<file path="src/rtl/uart_pkg.sv">
// uart_pkg: shared types and constants for the OUT-instruction UART path.
//   tx_state_t          - transmitter FSM encoding
//   UART_DATA_W         - payload bits per frame
//   CLK_PER_BIT_DEFAULT - 100 MHz / 115200 baud
//   REG_W               - core register width (same value as common_params.h)
package uart_pkg;

    localparam int REG_W               = 32;
    localparam int UART_DATA_W         = 8;
    localparam int CLK_PER_BIT_DEFAULT = 868;

    typedef enum logic [1:0] {
        IDLE  = 2'd0,
        START = 2'd1,
        DATA  = 2'd2,
        STOP  = 2'd3
    } tx_state_t;

endpackage

</file>
<file path="src/rtl/byte_fifo.sv">
// byte_fifo: DEPTH-entry byte FIFO with occupancy count.
//   clk, rst        - clock, synchronous active-high reset
//   push, push_data - write request / byte (ignored when full)
//   pop, pop_data   - read request / head byte (pop_data valid when !empty)
//   full, empty     - occupancy flags
//   count           - number of stored bytes, 0..DEPTH
// DEPTH must be a power of 2 so the pointers wrap by overflow.
module byte_fifo
    import uart_pkg::*;
#(
    parameter int DEPTH = 16
) (
    input  logic                   clk,
    input  logic                   rst,
    input  logic                   push,
    input  logic [UART_DATA_W-1:0] push_data,
    input  logic                   pop,
    output logic [UART_DATA_W-1:0] pop_data,
    output logic                   full,
    output logic                   empty,
    output logic [$clog2(DEPTH):0] count
);

    localparam int PW = $clog2(DEPTH);

    logic [UART_DATA_W-1:0] mem_q [DEPTH];
    logic [UART_DATA_W-1:0] mem_d [DEPTH];
    logic [PW-1:0]          wr_ptr_q, wr_ptr_d;
    logic [PW-1:0]          rd_ptr_q, rd_ptr_d;
    logic [PW:0]            count_q, count_d;
    logic                   push_ok, pop_ok;

    assign full     = (count_q == (PW+1)'(DEPTH));
    assign empty    = (count_q == '0);
    assign count    = count_q;
    assign pop_data = mem_q[rd_ptr_q];
    assign push_ok  = push && !full;
    assign pop_ok   = pop && !empty;

    always_comb begin
        mem_d    = mem_q;
        wr_ptr_d = wr_ptr_q;
        rd_ptr_d = rd_ptr_q;
        count_d  = count_q;
        if (push_ok) begin
            mem_d[wr_ptr_q] = push_data;
            wr_ptr_d        = wr_ptr_q + PW'(1);
        end
        if (pop_ok) begin
            rd_ptr_d = rd_ptr_q + PW'(1);
        end
        // simultaneous push and pop leaves occupancy unchanged
        case ({push_ok, pop_ok})
            2'b10:   count_d = count_q + (PW+1)'(1);
            2'b01:   count_d = count_q - (PW+1)'(1);
            default: count_d = count_q;
        endcase
    end

    always_ff @(posedge clk) begin
        mem_q <= mem_d;  // storage needs no reset; pointers/count define validity
        if (rst) begin
            wr_ptr_q <= '0;
            rd_ptr_q <= '0;
            count_q  <= '0;
        end else begin
            wr_ptr_q <= wr_ptr_d;
            rd_ptr_q <= rd_ptr_d;
            count_q  <= count_d;
        end
    end

endmodule

</file>
<file path="src/rtl/output_unit.sv">
// output_unit: buffers bytes from the core's OUT instruction and sends them
// as 8N1 UART frames, LSB first.
//   clk, rst  - clock, synchronous active-high reset
//   out_req   - execute phase wants to output out_data[7:0] this cycle
//   out_data  - REG_W-bit word; upper bits are dropped
//   out_busy  - buffer full, byte not taken; core must hold its request
//   txd       - registered serial line, idle high
//   tx_idle   - buffer empty and no frame in flight
// Build option OUTPUT_UNIT_FIFO_EN: defined -> FIFO_DEPTH-entry byte_fifo;
// undefined -> single holding register (FIFO_DEPTH unused). Serial timing
// is the same in both builds.
module output_unit
    import uart_pkg::*;
#(
    parameter int CLK_PER_BIT = CLK_PER_BIT_DEFAULT,
    parameter int FIFO_DEPTH  = 16
) (
    input  logic             clk,
    input  logic             rst,
    input  logic             out_req,
    input  logic [REG_W-1:0] out_data,
    output logic             out_busy,
    output logic             txd,
    output logic             tx_idle
);

    localparam int            TW       = $clog2(CLK_PER_BIT);
    localparam logic [TW-1:0] BIT_LAST = TW'(CLK_PER_BIT - 1);

    logic                         buf_full, buf_empty;
    logic [UART_DATA_W-1:0]       buf_data;
    logic [UART_DATA_W-1:0]       tx_byte;
    logic [REG_W-UART_DATA_W-1:0] out_data_unused;
    logic                         push, pop;

    tx_state_t              state_q, state_d;
    logic [TW-1:0]          timer_q, timer_d;
    logic [2:0]             bit_idx_q, bit_idx_d;
    logic [UART_DATA_W-1:0] shift_q, shift_d;
    logic                   txd_q, txd_d;

    assign tx_byte         = out_data[UART_DATA_W-1:0];
    assign out_data_unused = out_data[REG_W-1:UART_DATA_W];

    // busy comes from registered occupancy only, so the core's stall path
    // never loops back through out_req
    assign out_busy = buf_full;
    assign push     = out_req && !buf_full;
    assign pop      = (state_q == IDLE) && !buf_empty;
    assign tx_idle  = (state_q == IDLE) && buf_empty;
    assign txd      = txd_q;

`ifdef OUTPUT_UNIT_FIFO_EN
    logic [$clog2(FIFO_DEPTH):0] fifo_count_unused;

    byte_fifo #(
        .DEPTH (FIFO_DEPTH)
    ) u_fifo (
        .clk       (clk),
        .rst       (rst),
        .push      (push),
        .push_data (tx_byte),
        .pop       (pop),
        .pop_data  (buf_data),
        .full      (buf_full),
        .empty     (buf_empty),
        .count     (fifo_count_unused)
    );
`else
    localparam int fifo_depth_unused = FIFO_DEPTH;

    logic                   hold_full_q, hold_full_d;
    logic [UART_DATA_W-1:0] hold_data_q, hold_data_d;

    // push needs !full and pop needs full, so they never coincide
    always_comb begin
        hold_full_d = hold_full_q;
        hold_data_d = hold_data_q;
        if (pop) begin
            hold_full_d = 1'b0;
        end
        if (push) begin
            hold_full_d = 1'b1;
            hold_data_d = tx_byte;
        end
    end

    always_ff @(posedge clk) begin
        if (rst) begin
            hold_full_q <= 1'b0;
            hold_data_q <= '0;
        end else begin
            hold_full_q <= hold_full_d;
            hold_data_q <= hold_data_d;
        end
    end

    assign buf_full  = hold_full_q;
    assign buf_empty = !hold_full_q;
    assign buf_data  = hold_data_q;
`endif

    // state register
    always_ff @(posedge clk) begin
        if (rst) begin
            state_q   <= IDLE;
            timer_q   <= '0;
            bit_idx_q <= '0;
            shift_q   <= '0;
            txd_q     <= 1'b1;
        end else begin
            state_q   <= state_d;
            timer_q   <= timer_d;
            bit_idx_q <= bit_idx_d;
            shift_q   <= shift_d;
            txd_q     <= txd_d;
        end
    end

    // next state: timer reloads on every state or bit change
    always_comb begin
        state_d   = state_q;
        timer_d   = timer_q;
        bit_idx_d = bit_idx_q;
        shift_d   = shift_q;
        unique case (state_q)
            IDLE: begin
                if (!buf_empty) begin
                    state_d = START;
                    timer_d = BIT_LAST;
                    shift_d = buf_data;
                end
            end
            START: begin
                if (timer_q == '0) begin
                    state_d   = DATA;
                    timer_d   = BIT_LAST;
                    bit_idx_d = '0;
                end else begin
                    timer_d = timer_q - TW'(1);
                end
            end
            DATA: begin
                if (timer_q == '0) begin
                    timer_d = BIT_LAST;
                    if (bit_idx_q == 3'd7) begin
                        state_d = STOP;
                    end else begin
                        bit_idx_d = bit_idx_q + 3'd1;
                        shift_d   = shift_q >> 1;
                    end
                end else begin
                    timer_d = timer_q - TW'(1);
                end
            end
            STOP: begin
                if (timer_q == '0) begin
                    state_d = IDLE;
                end else begin
                    timer_d = timer_q - TW'(1);
                end
            end
            default: state_d = IDLE;
        endcase
    end

    // output: txd is registered, so it is decoded from the next state
    always_comb begin
        txd_d = 1'b1;
        unique case (state_d)
            IDLE:    txd_d = 1'b1;
            START:   txd_d = 1'b0;
            DATA:    txd_d = shift_d[0];
            STOP:    txd_d = 1'b1;
            default: txd_d = 1'b1;
        endcase
    end

endmodule

</file>
<file path="config.mk">
export PLATFORM = asap7
export DESIGN_NAME = output_unit
export DESIGN_NICKNAME = d
export VERILOG_FILES = /design/src/rtl/uart_pkg.sv /design/src/rtl/byte_fifo.sv /design/src/rtl/output_unit.sv
export SDC_FILE = /design/constraint.sdc
export NUM_CORES = 1
export LEC_CHECK = 0
export BUFFER_PORTS_ARGS = -buffer_cell BUFx3_ASAP7_75t_R
export CAP_MARGIN = 0
export CORE_UTILIZATION = 55
export CORNER = TC
export DETAILED_ROUTE_END_ITERATION = 6
export PLACE_DENSITY = 0.87
export SLEW_MARGIN = 20
export SYNTH_ARGS = -nofsm -noshare
export SYNTH_HDL_FRONTEND = slang
export SYNTH_HIERARCHICAL = 1
export SYNTH_MINIMUM_KEEP_SIZE = 0
export SYNTH_SLANG_ARGS = --single-unit
export TNS_END_PERCENT = 100
</file>
<file path="constraint.sdc">
# times in ps, capacitances in fF
create_clock -name clk -period 270 [get_ports clk]
set_input_delay 27 -clock clk [delete_from_list [all_inputs] [get_ports clk]]
set_output_delay 27 -clock clk [all_outputs]
set_load 0.5 [all_outputs]
</file>
==> results of run 1 <==
==> cell type report <==
class / count / area, um2 / share of cell area
Inverter: 16 / 0.700 / 0.0236
Clock buffer: 6 / 0.802 / 0.0271
Timing Repair Buffer: 35 / 2.92 / 0.0984
Sequential cell: 33 / 9.64 / 0.325
Multi-Input combinational cell: 126 / 14.0 / 0.473
Clock inverter: 2 / 0.175 / 0.00590
Tap cell: 48 / 1.40 / 0.0472
==> layer usage <==
layer / GRT usage / vias up
M5: 0.0269 / 0
M1: - / 709
M7: 0 / -
M2: 0.155 / 916
M4: 0.0257 / 10
M6: 0 / 0
M3: 0.155 / 116
==> through the flow <==
step	hold slack, ps	cell area (um2)	instances	power [mW]
floorplan	46.1	25.0	183	0.305
global placement	51.6	27.9	248	0.329
detailed placement	51.9	27.9	248	0.333
CTS	2.33	29.6	266	0.446
global route	4.07	29.6	266	0.458
finish	4.22	29.6	266	0.447
==> worst max-delay path, stage by stage (launching register included) <==
cell      delay, ps
DFFHQNx1         62
BUFx3            27
NAND3x1          17
OR5x1            48
OA31x2           33
OR5x1            49
AO21x2           25
==> sequential cells by signal, summed over array words and instances (netlist names) <==
name	count
txd	1
state_q	2
timer_q	10
shift_q	8
bit_idx_q	3
buf_data	8
out_busy	1
==> synth_stat cells, types with 3 or more instances <==
cell type / number
OR5x1: 3
AND2x2: 10
OA22x2: 6
AND4x1: 5
NAND3x1: 3
NOR2x1: 3
OR2x2: 11
OR3x1: 7
OA211x2: 10
AND3x1: 8
BUFx2: 4
AO21x1: 8
AOI211x1: 6
AOI21x1: 11
XNOR2x1: 3
INVx1: 16
NAND2x1: 17
DFFHQNx1: 33
==> worst max-delay path by stage <==
stage / from / slack [ps] / end
after global routing: timer_q[0]$_SDFFE_PP0P_ / 3 / txd$_SDFF_PP1_
after floorplan: timer_q[0]$_SDFFE_PP0P_ / 7 / txd$_SDFF_PP1_
after global placement: state_q[1]$_SDFF_PP0_ / 15 / timer_q[8]$_SDFFE_PP0P_
after detailed placement: state_q[1]$_SDFF_PP0_ / 12 / timer_q[6]$_SDFFE_PP0P_
final: timer_q[0]$_SDFFE_PP0P_ / 6 / txd$_SDFF_PP1_
after CTS: state_q[1]$_SDFF_PP0_ / 2 / tx_idle
==> kinds of logic after synthesis <==
logic type      Yosys count  synth area share
simple gates             74             0.288
flops                    33             0.384
buf+inv                  24            0.0582
xor+xnor                  5            0.0338
compound gates           47             0.235
==> power by group through the flow <==
stage                     Combinational (mW)  Clock (mW)  Sequential (mW)
after floorplan                        0.118           0            0.188
after global placement                 0.142           0            0.187
after detailed placement               0.146           0            0.188
after CTS                              0.149       0.116            0.181
after global routing                   0.156       0.120            0.182
final                                  0.150       0.115            0.182
==> timing repair <==
item                                    in CTS  in global routing
hold endpoints to repair                    15                  0
resized for setup                            0                  2
hold buffers                                10                  0
endpoints found under the setup margin       0                  1
==> out/summary.txt, run 1 <==
Final Util: 0.683
Clk pwr share: 0.258
synthesized flop and latch total: 33
row count: 24
setup violation total in the final timing report: 0
switching share of power: 0.323
IO buf count: 13
post-place setup slack: 12.0 ps
Worst Path Required: 322 ps
crit path launch type: register
Setup Buffers After CTS: 0
HPWL after DPL: 326 um
die span in y: 8.75 um
TritonCTS clock tree: built
Fin Setup TNS: 0 ps
cts bufs inserted: 5
Top FF cell, synth: DFFHQNx1
n_diodes: 0
first-pass GRT wire length: 737 um
M2 WL: 151 um
largest net degree at the start of global routing: 17
leading cell types in the layout, fill and taps excluded: DFFHQNx1, BUFx3, INVx1, NAND2x1, BUFx2
combinational share of power: 0.335
Avg Inst Size Synth: 0.137 um2
internal power: 0.302 mW
vias in the first global route: 1721
Area contributors post-synth: DFFHQNx1, NAND2x1, AOI21x1, OA211x2, AOI211x1
chip width: 8.75 um
worst slew pin tran: 141 ps
hold_sp: rst
Die ar.: 76.5 um2
post-route clock period utilization: 0.979
Reg clk slew, reported paths: 38 ps
register area share after synthesis: 0.384
FF-to-FF Start: timer_q[0]$_SDFFE_PP0P_
Leak: 25.3 nW
FF-to-FF End: txd$_SDFF_PP1_
Initial DRT Pass Iterations: 3
status: complete, no violations
GRT Residual Overflow: 0
WS Path Type: reg2reg
most common cell after layout, fill and taps aside: DFFHQNx1
Max clock buf depth: 2
Slew Limit Headroom: 0.560
FFs w/ async S/R, synth: 0
Final min period: 264 ps
depth of the CTS H-tree: 2
hold path depth: 3
max-cap violations: 0
Ys Warns: 32
Max IR drop VDD: 0.00327 V
fill count: 191
Worst Reg-to-Reg Cells: 6
hold crit path type: in2reg
clock sink count: 33
drt drc: 0
final antenna-violating net count: 0
core area: 43.4 um2
R2R Setup Slk: 6 ps
Via Count: 1751
Synthesized Nets: 218
WL final: 430 um
layout net count: 252
1st-iter DRT viols: 44
routed len/inst: 1.62 um
drt via density: 6.58
Clock Tree Root: BUFx2
Worst Setup End Kind: register
Power Density: 15100 nW/um2
critical path peak fanout: 5
Cells after Synth: 183
switching power: 0.144 mW
share of the synthesized area in the top cell type: 0.384
final hold viol count: 0
Setup WS post-layout: 5.78 ps
starting density of the core: 0.577
Post-Syn Area: 25.0 um2
layout cell share with drive strength beyond 1: 0.422
GRT Util Overall: 0.0749
post-synth cell types: 32
fmax: 3.78 GHz
sequential share of power: 0.406
unrepaired setup endpoints after global routing: no
Pins Over Slew Limit: 0
M4 wire len: 45 um
area leader, netlist: DFFHQNx1
Worst EP arrival: 316 ps
WL M3: 221 um
WHS Endpoint: timer_q[1]$_SDFFE_PP0P_
GPL Wtd Cong: 0.493
Worst-Skew Late Latency: 54 ps
highest metal used: M5
Setup Skew: 5.78 ps
area delta synth->final: 18.4%
boundary pin count: 38
No activity file was read; power rests on OpenSTA's default activity.
==> inputs of run 2 (changes only) <==
==> constraint.sdc (replaced) <==
# times in ps, capacitances in fF
create_clock -name clk -period 270 [get_ports clk]
set_input_delay 27 -clock clk [delete_from_list [all_inputs] [get_ports clk]]
set_output_delay 27 -clock clk [all_outputs]
set_load 10 [all_outputs]
==> out/summary.txt, run 2 (synthesis results as in run 1) <==
sequential share of power: 0.394 (-0.012)
Clock Tree Root: BUFx2
M4 Track Usage GR: 0.0263 (+0.000536)
status: complete, no violations
row count: 24 (unchanged)
drt via density: 6.71 (+1.9%)
worst slew pin tran: 73.1 ps (-67.8 ps)
placed inst area: 28.1 um2 (+0.73%)
Max clock buf depth: 2 (unchanged)
GRT Residual Overflow: 0 (unchanged)
leading cell types in the layout, fill and taps excluded: DFFHQNx1, BUFx3, NAND2x1
die span in y: 8.75 um (unchanged)
1st-iter DRT viols: 39 (-11%)
fmax: 3.82 GHz (+1.0%)
worst hold slack: 12.9 ps (+8.71 ps)
Power Density: 15300 nW/um2 (+1.5%)
Die ar.: 76.5 um2 (unchanged)
M2 Resource Use GR: 0.169 (+0.0138)
GPL Wtd Cong: 0.492 (-0.20%)
starting density of the core: 0.577 (unchanged)
TritonCTS clock tree: built
combinational share of power: 0.353 (+0.018)
Final Util: 0.693 (+0.00941)
WS Path Type: reg2out
chip width: 8.75 um (unchanged)
WL final: 455 um (+5.8%)
max-cap violations: 0 (unchanged)
final antenna-violating net count: 0 (unchanged)
setup violation total in the final timing report: 0 (unchanged)
Worst Path Required: 243 ps (-79 ps)
cts bufs inserted: 5 (unchanged)
largest net degree at the start of global routing: 17 (unchanged)
CP bufs+invs: 2 (+1)
post-route clock period utilization: 0.969 (-0.00966)
clock sink count: 33 (unchanged)
Worst EP arrival: 235 ps (-81 ps)
Reg clk slew, reported paths: 38 ps (about the same)
GRT Util Overall: 0.0772 (+0.00229)
Final min period: 262 ps (-2.61 ps)
area delta synth->final: 20.0%
cell type of the slowest stage on the worst timing path: DFFHQNx1
switching power: 0.155 mW (+7.3%)
most common cell after layout, fill and taps aside: DFFHQNx1
fin area: 30.0 um2 (+1.4%)
Clk pwr share: 0.253 (-0.005)
boundary pin count: 38 (unchanged)
crit path launch type: register
GRT Max-Usage Layer: M2
Slew Limit Headroom: 0.772 (+0.212)
Setup Skew: 5.70 ps (-0.0893 ps)
drt drc: 0 (unchanged)
Leak: 26.0 nW (+2.8%)
routed len/inst: 1.68 um (+3.9%)
hold crit path type: in2reg
GRT M3 Usage: 0.153 (-0.00207)
final hold viol count: 0 (unchanged)
switching share of power: 0.337 (+0.0138)
n_diodes: 0 (unchanged)
Biggest register: timer_q
Worst-Skew Late Latency: 55 ps (about the same)
vias in the first global route: 1739 (+1.0%)
Max IR drop VDD: 0.00306 V (-6.6%)
Fin Setup TNS: 0 ps (unchanged)
internal power: 0.305 mW (+0.82%)
max FFs per register: 10 (unchanged)
IO buf count: 13 (unchanged)
total design power: 0.460 mW (+2.9%)
Via Count: 1818 (+3.8%)
crit-path cells: NAND2x1 -> OR2x2 -> INVx2 -> BUFx3
first-pass GRT wire length: 767 um (+4.1%)
HPWL after DPL: 318 um (-2.5%)
slowest cell delay on critical path: 68 ps (+6 ps)
Pins Over Slew Limit: 0 (unchanged)
crit-path leading delay family: simple AND/OR/NAND/NOR gates
unrepaired setup endpoints after global routing: no
depth of the CTS H-tree: 2 (unchanged)
Worst Setup End Kind: primary output
Initial DRT Pass Iterations: 3 (unchanged)
critical path peak fanout: 5 (unchanged)
core area: 43.4 um2 (unchanged)
layout cell share with drive strength beyond 1: 0.444 (+0.0219)
layout net count: 257 (+2.0%)
-- run 2: cell types whose count changed in the layout (fill, tap and decap cells not counted) --
cell	before	now
BUFx3	25	29
INVx1	16	13
INVx2	0	3
NAND2x1	16	17
NAND2x2	1	0
BUFx2	15	16
-- run 2: routing by layer --
layer  vias up  wire length (um)
M1         720                 -
M5           0                11
M3         106               224
M7           -                 0
M2         979               171
M6           0                 0
M4          13                48
-- run 2: worst paths after layout --
check	from	to	slack [ps]	depth (start not counted)
max	state_q[1]$_SDFF_PP0_	tx_idle	8	4
max reg2reg	timer_q[6]$_SDFFE_PP0P_	txd$_SDFF_PP1_	11	5
min reg2reg	bit_idx_q[2]$_SDFFE_PP0P_	bit_idx_q[2]$_SDFFE_PP0P_	58	1
min	out_data[6]	buf_data[6]$_SDFFE_PP0P_	13	3
-- run 2: worst min-delay path, stage by stage --
cell     delay [ps]
BUFx2            15
BUFx3            16
OA211x2          29
-- run 2: final cells by class --
class,count,area (um2)
clock buffer,6,0.802
clock inverter,2,0.175
fill,191,13.3
inverter,16,0.744
multi-input combinational,126,14.0
sequential,33,9.64
tap,48,1.40
timing repair buffer,40,3.34
-- run 2: power groups by stage --
stage / Clock (mW) / Sequential, mW / Combinational (mW)
final: 0.116 / 0.181 / 0.162
after CTS: 0.116 / 0.181 / 0.160
after global placement: 0 / 0.187 / 0.152
after detailed placement: 0 / 0.188 / 0.154
after floorplan: 0 / 0.188 / 0.126
after global routing: 0.120 / 0.182 / 0.168
-- run 2: stage by stage --
stage | worst slack (ps) | instances
3_5_place_dp | 10.0 | 250
2_1_floorplan | 7.09 | 183
4_1_cts | 0.137 | 270
5_1_grt | 0.0654 | 271
3_3_place_gp | 12.5 | 250
6_report | 8.39 | 271
-- run 2: what timing repair did --
item | CTS | global route
hold buffers | 11 | 0
pin swaps | 0 | 1
setup endpoints to repair | 1 | 1
resized for setup | 1 | 1
endpoints found under the hold margin | 13 | 0
setup buffers | 1 | 1
==> inputs of run 3 (changes only) <==
--- a/config.mk
+++ b/config.mk
@@ -10,8 +10,9 @@
 export CORE_UTILIZATION = 55
 export CORNER = TC
 export DETAILED_ROUTE_END_ITERATION = 6
+export GPL_TIMING_DRIVEN = 0
 export PLACE_DENSITY = 0.87
-export SLEW_MARGIN = 20
+export SLEW_MARGIN = 25
 export SYNTH_ARGS = -nofsm -noshare
 export SYNTH_HDL_FRONTEND = slang
 export SYNTH_HIERARCHICAL = 1
==> out/summary.txt, run 3 (synthesis results as in run 1) <==
status: complete, no violations
switching share of power: 0.348 (+0.0111)
routed len/inst: 1.65 um (-1.9%)
final antenna-violating net count: 0 (unchanged)
final hold viol count: 0 (unchanged)
hold path depth: 3 (unchanged)
IO buf count: 12 (-1)
Worst EP arrival: 305 ps (+70 ps)
combinational share of power: 0.373 (+0.020)
WHS Endpoint: timer_q[5]$_SDFFE_PP0P_
WS Path Type: reg2reg
M2 WL: 166 um (-2.9%)
area delta synth->final: 18.8%
drt via density: 6.51 (-3.0%)
post-place setup slack: -6.36 ps (-16.4 ps)
Final min period: 267 ps (+5.85 ps)
critical path peak fanout: 9 (+4)
R2R Setup Slk: 3 ps (-8 ps)
cell type of the slowest stage on the worst timing path: DFFHQNx2
crit path launch type: register
Die ar.: 76.5 um2 (unchanged)
max FFs per register: 10 (unchanged)
CP bufs+invs: 0 (-2)
hold crit path type: in2reg
GRT Residual Overflow: 0 (unchanged)
Biggest register: timer_q
layout net count: 255 (-0.78%)
Worst Setup End Kind: register
internal power: 0.282 mW (-7.6%)
setup violation total in the final timing report: 0 (unchanged)
Power Density: 14500 nW/um2 (-5.0%)
most common cell after layout, fill and taps aside: DFFHQNx1
FF-to-FF End: timer_q[8]$_SDFFE_PP0P_
Pins Over Slew Limit: 0 (unchanged)
layout cell share with drive strength beyond 1: 0.443 (-0.000507)
max-cap violations: 0 (unchanged)
post-route clock period utilization: 0.991 (+0.0217)
clock sink count: 33 (unchanged)
first-pass GRT wire length: 707 um (-7.8%)
total design power: 0.432 mW (-6.0%)
Leak: 25.5 nW (-1.9%)
leading cell types in the layout, fill and taps excluded: DFFHQNx1, BUFx3, BUFx2
fill count: 190 (-0.52%)
fmax: 3.74 GHz (-2.2%)
core area: 43.4 um2 (unchanged)
HPWL after DPL: 308 um (-3.1%)
FF-to-FF Start: state_q[1]$_SDFF_PP0_
depth of the CTS H-tree: 2 (unchanged)
Max clock buf depth: 2 (unchanged)
Clock Tree Root: BUFx2
Max IR drop VDD: 0.00277 V (-9.5%)
TritonCTS clock tree: built
GRT Util Overall: 0.0719 (-0.00524)
WL final: 443 um (-2.6%)
Worst Reg-to-Reg Cells: 5 (unchanged)
WL M3: 219 um (-2.2%)
hold_sp: rst
crit-path cells: OR2x2 -> OR5x1 -> AND2x4 -> AO21x1 -> AOI211x1
GPL Wtd Cong: 0.497 (+1.1%)
largest net degree at the start of global routing: 12 (-5)
Initial DRT Pass Iterations: 4 (+1)
boundary pin count: 38 (unchanged)
Via Count: 1750 (-3.7%)
Clk pwr share: 0.207 (-0.046)
cts bufs inserted: 5 (unchanged)
chip width: 8.75 um (unchanged)
sequential share of power: 0.420 (+0.026)
Slew Limit Headroom: 0.758 (-0.0134)
Worst-Skew Late Latency: 52 ps (-3 ps)
1st-iter DRT viols: 48 (+23%)
starting density of the core: 0.577 (unchanged)
Worst Path Required: 307 ps (+64 ps)
M4 wire len: 44 um (-8.3%)
Setup WS post-layout: 2.54 ps (-5.85 ps)
n_diodes: 0 (unchanged)
slowest cell delay on critical path: 78 ps (+10 ps)
Setup Skew: 4.27 ps (-1.42 ps)
vias in the first global route: 1639 (-5.8%)
drt drc: 0 (unchanged)
crit-path leading delay family: simple AND/OR/NAND/NOR gates
die span in y: 8.75 um (unchanged)
worst slew pin tran: 77.3 ps (+4.28 ps)
row count: 24 (unchanged)
Reg clk slew, reported paths: 33 ps (-6 ps)
switching power: 0.151 mW (-2.9%)
==> run 3: final cells by class <==
type / count / area (um2) / area share
repair buffers: 30 / 2.48 / 0.0833
clock inverters: 2 / 0.146 / 0.00490
flip-flops and latches: 33 / 9.64 / 0.324
clock buffers: 6 / 0.569 / 0.0191
inverters: 16 / 0.729 / 0.0245
multi-input cells: 126 / 14.0 / 0.472
plain buffers: 8 / 0.758 / 0.0255
well taps: 48 / 1.40 / 0.0471
==> run 3: worst reg2reg max path, stage by stage, from the launching register on <==
cell and delay (ps):
DFFHQNx2 78, OR2x2 32, OR5x1 65, AND2x4 36, AO21x1 26, AOI211x1 15
==> run 3: worst max-delay path by stage <==
stage | from | slack [ps] | cells past startpoint | to
after floorplan | timer_q[0]$_SDFFE_PP0P_ | 7 | 5 | txd$_SDFF_PP1_
after global placement | timer_q[0]$_SDFFE_PP0P_ | -1 | 5 | txd$_SDFF_PP1_
after detailed placement | timer_q[0]$_SDFFE_PP0P_ | -6 | 5 | txd$_SDFF_PP1_
after CTS | timer_q[1]$_SDFFE_PP0P_ | -4 | 5 | txd$_SDFF_PP1_
after global routing | state_q[1]$_SDFF_PP0_ | -0.2 | 5 | timer_q[6]$_SDFFE_PP0P_
final | state_q[1]$_SDFF_PP0_ | 3 | 5 | timer_q[8]$_SDFFE_PP0P_
==> run 3: power by group through the flow <==
stage | clock (mW) | combinational (mW) | sequential (mW)
2_1_floorplan | 0 | 0.126 | 0.188
3_3_place_gp | 0 | 0.140 | 0.189
3_5_place_dp | 0 | 0.143 | 0.190
4_1_cts | 0.0896 | 0.151 | 0.183
5_1_grt | 0.0941 | 0.167 | 0.182
6_report | 0.0894 | 0.161 | 0.182
==> run 3: through the flow <==
stage	TNS, ps	hold WS (ps)	instance area [um2]	utilization	instances
2_1_floorplan	0	46.1	25.1	-	183
3_3_place_gp	-1.22	57.5	27.5	0.634	243
3_5_place_dp	-8.68	59.8	27.5	0.634	243
4_1_cts	-3.57	1.29	29.1	0.671	262
5_1_grt	-0.193	13.4	29.7	0.685	269
6_report	0	15.6	29.7	0.685	269
==> run 3: repair_timing <==
item	4_1_cts	5_1_grt
endpoints found under the hold margin	12	1
pin swaps	0	0
resized for setup	2	1
setup endpoints to repair	4	7
hold buffers	9	1
setup buffers	2	6
==> run 3: routing by layer <==
| metal | track usage | part of all wire | up-vias |
|---|---|---|---|
| M1 | - | - | 715 |
| M6 | 0 | 0 | 0 |
| M2 | 0.160 | 0.37 | 923 |
| M7 | 0 | 0 | - |
| M5 | 0.0286 | 0.027 | 0 |
| M3 | 0.137 | 0.49 | 101 |
| M4 | 0.0268 | 0.099 | 11 |
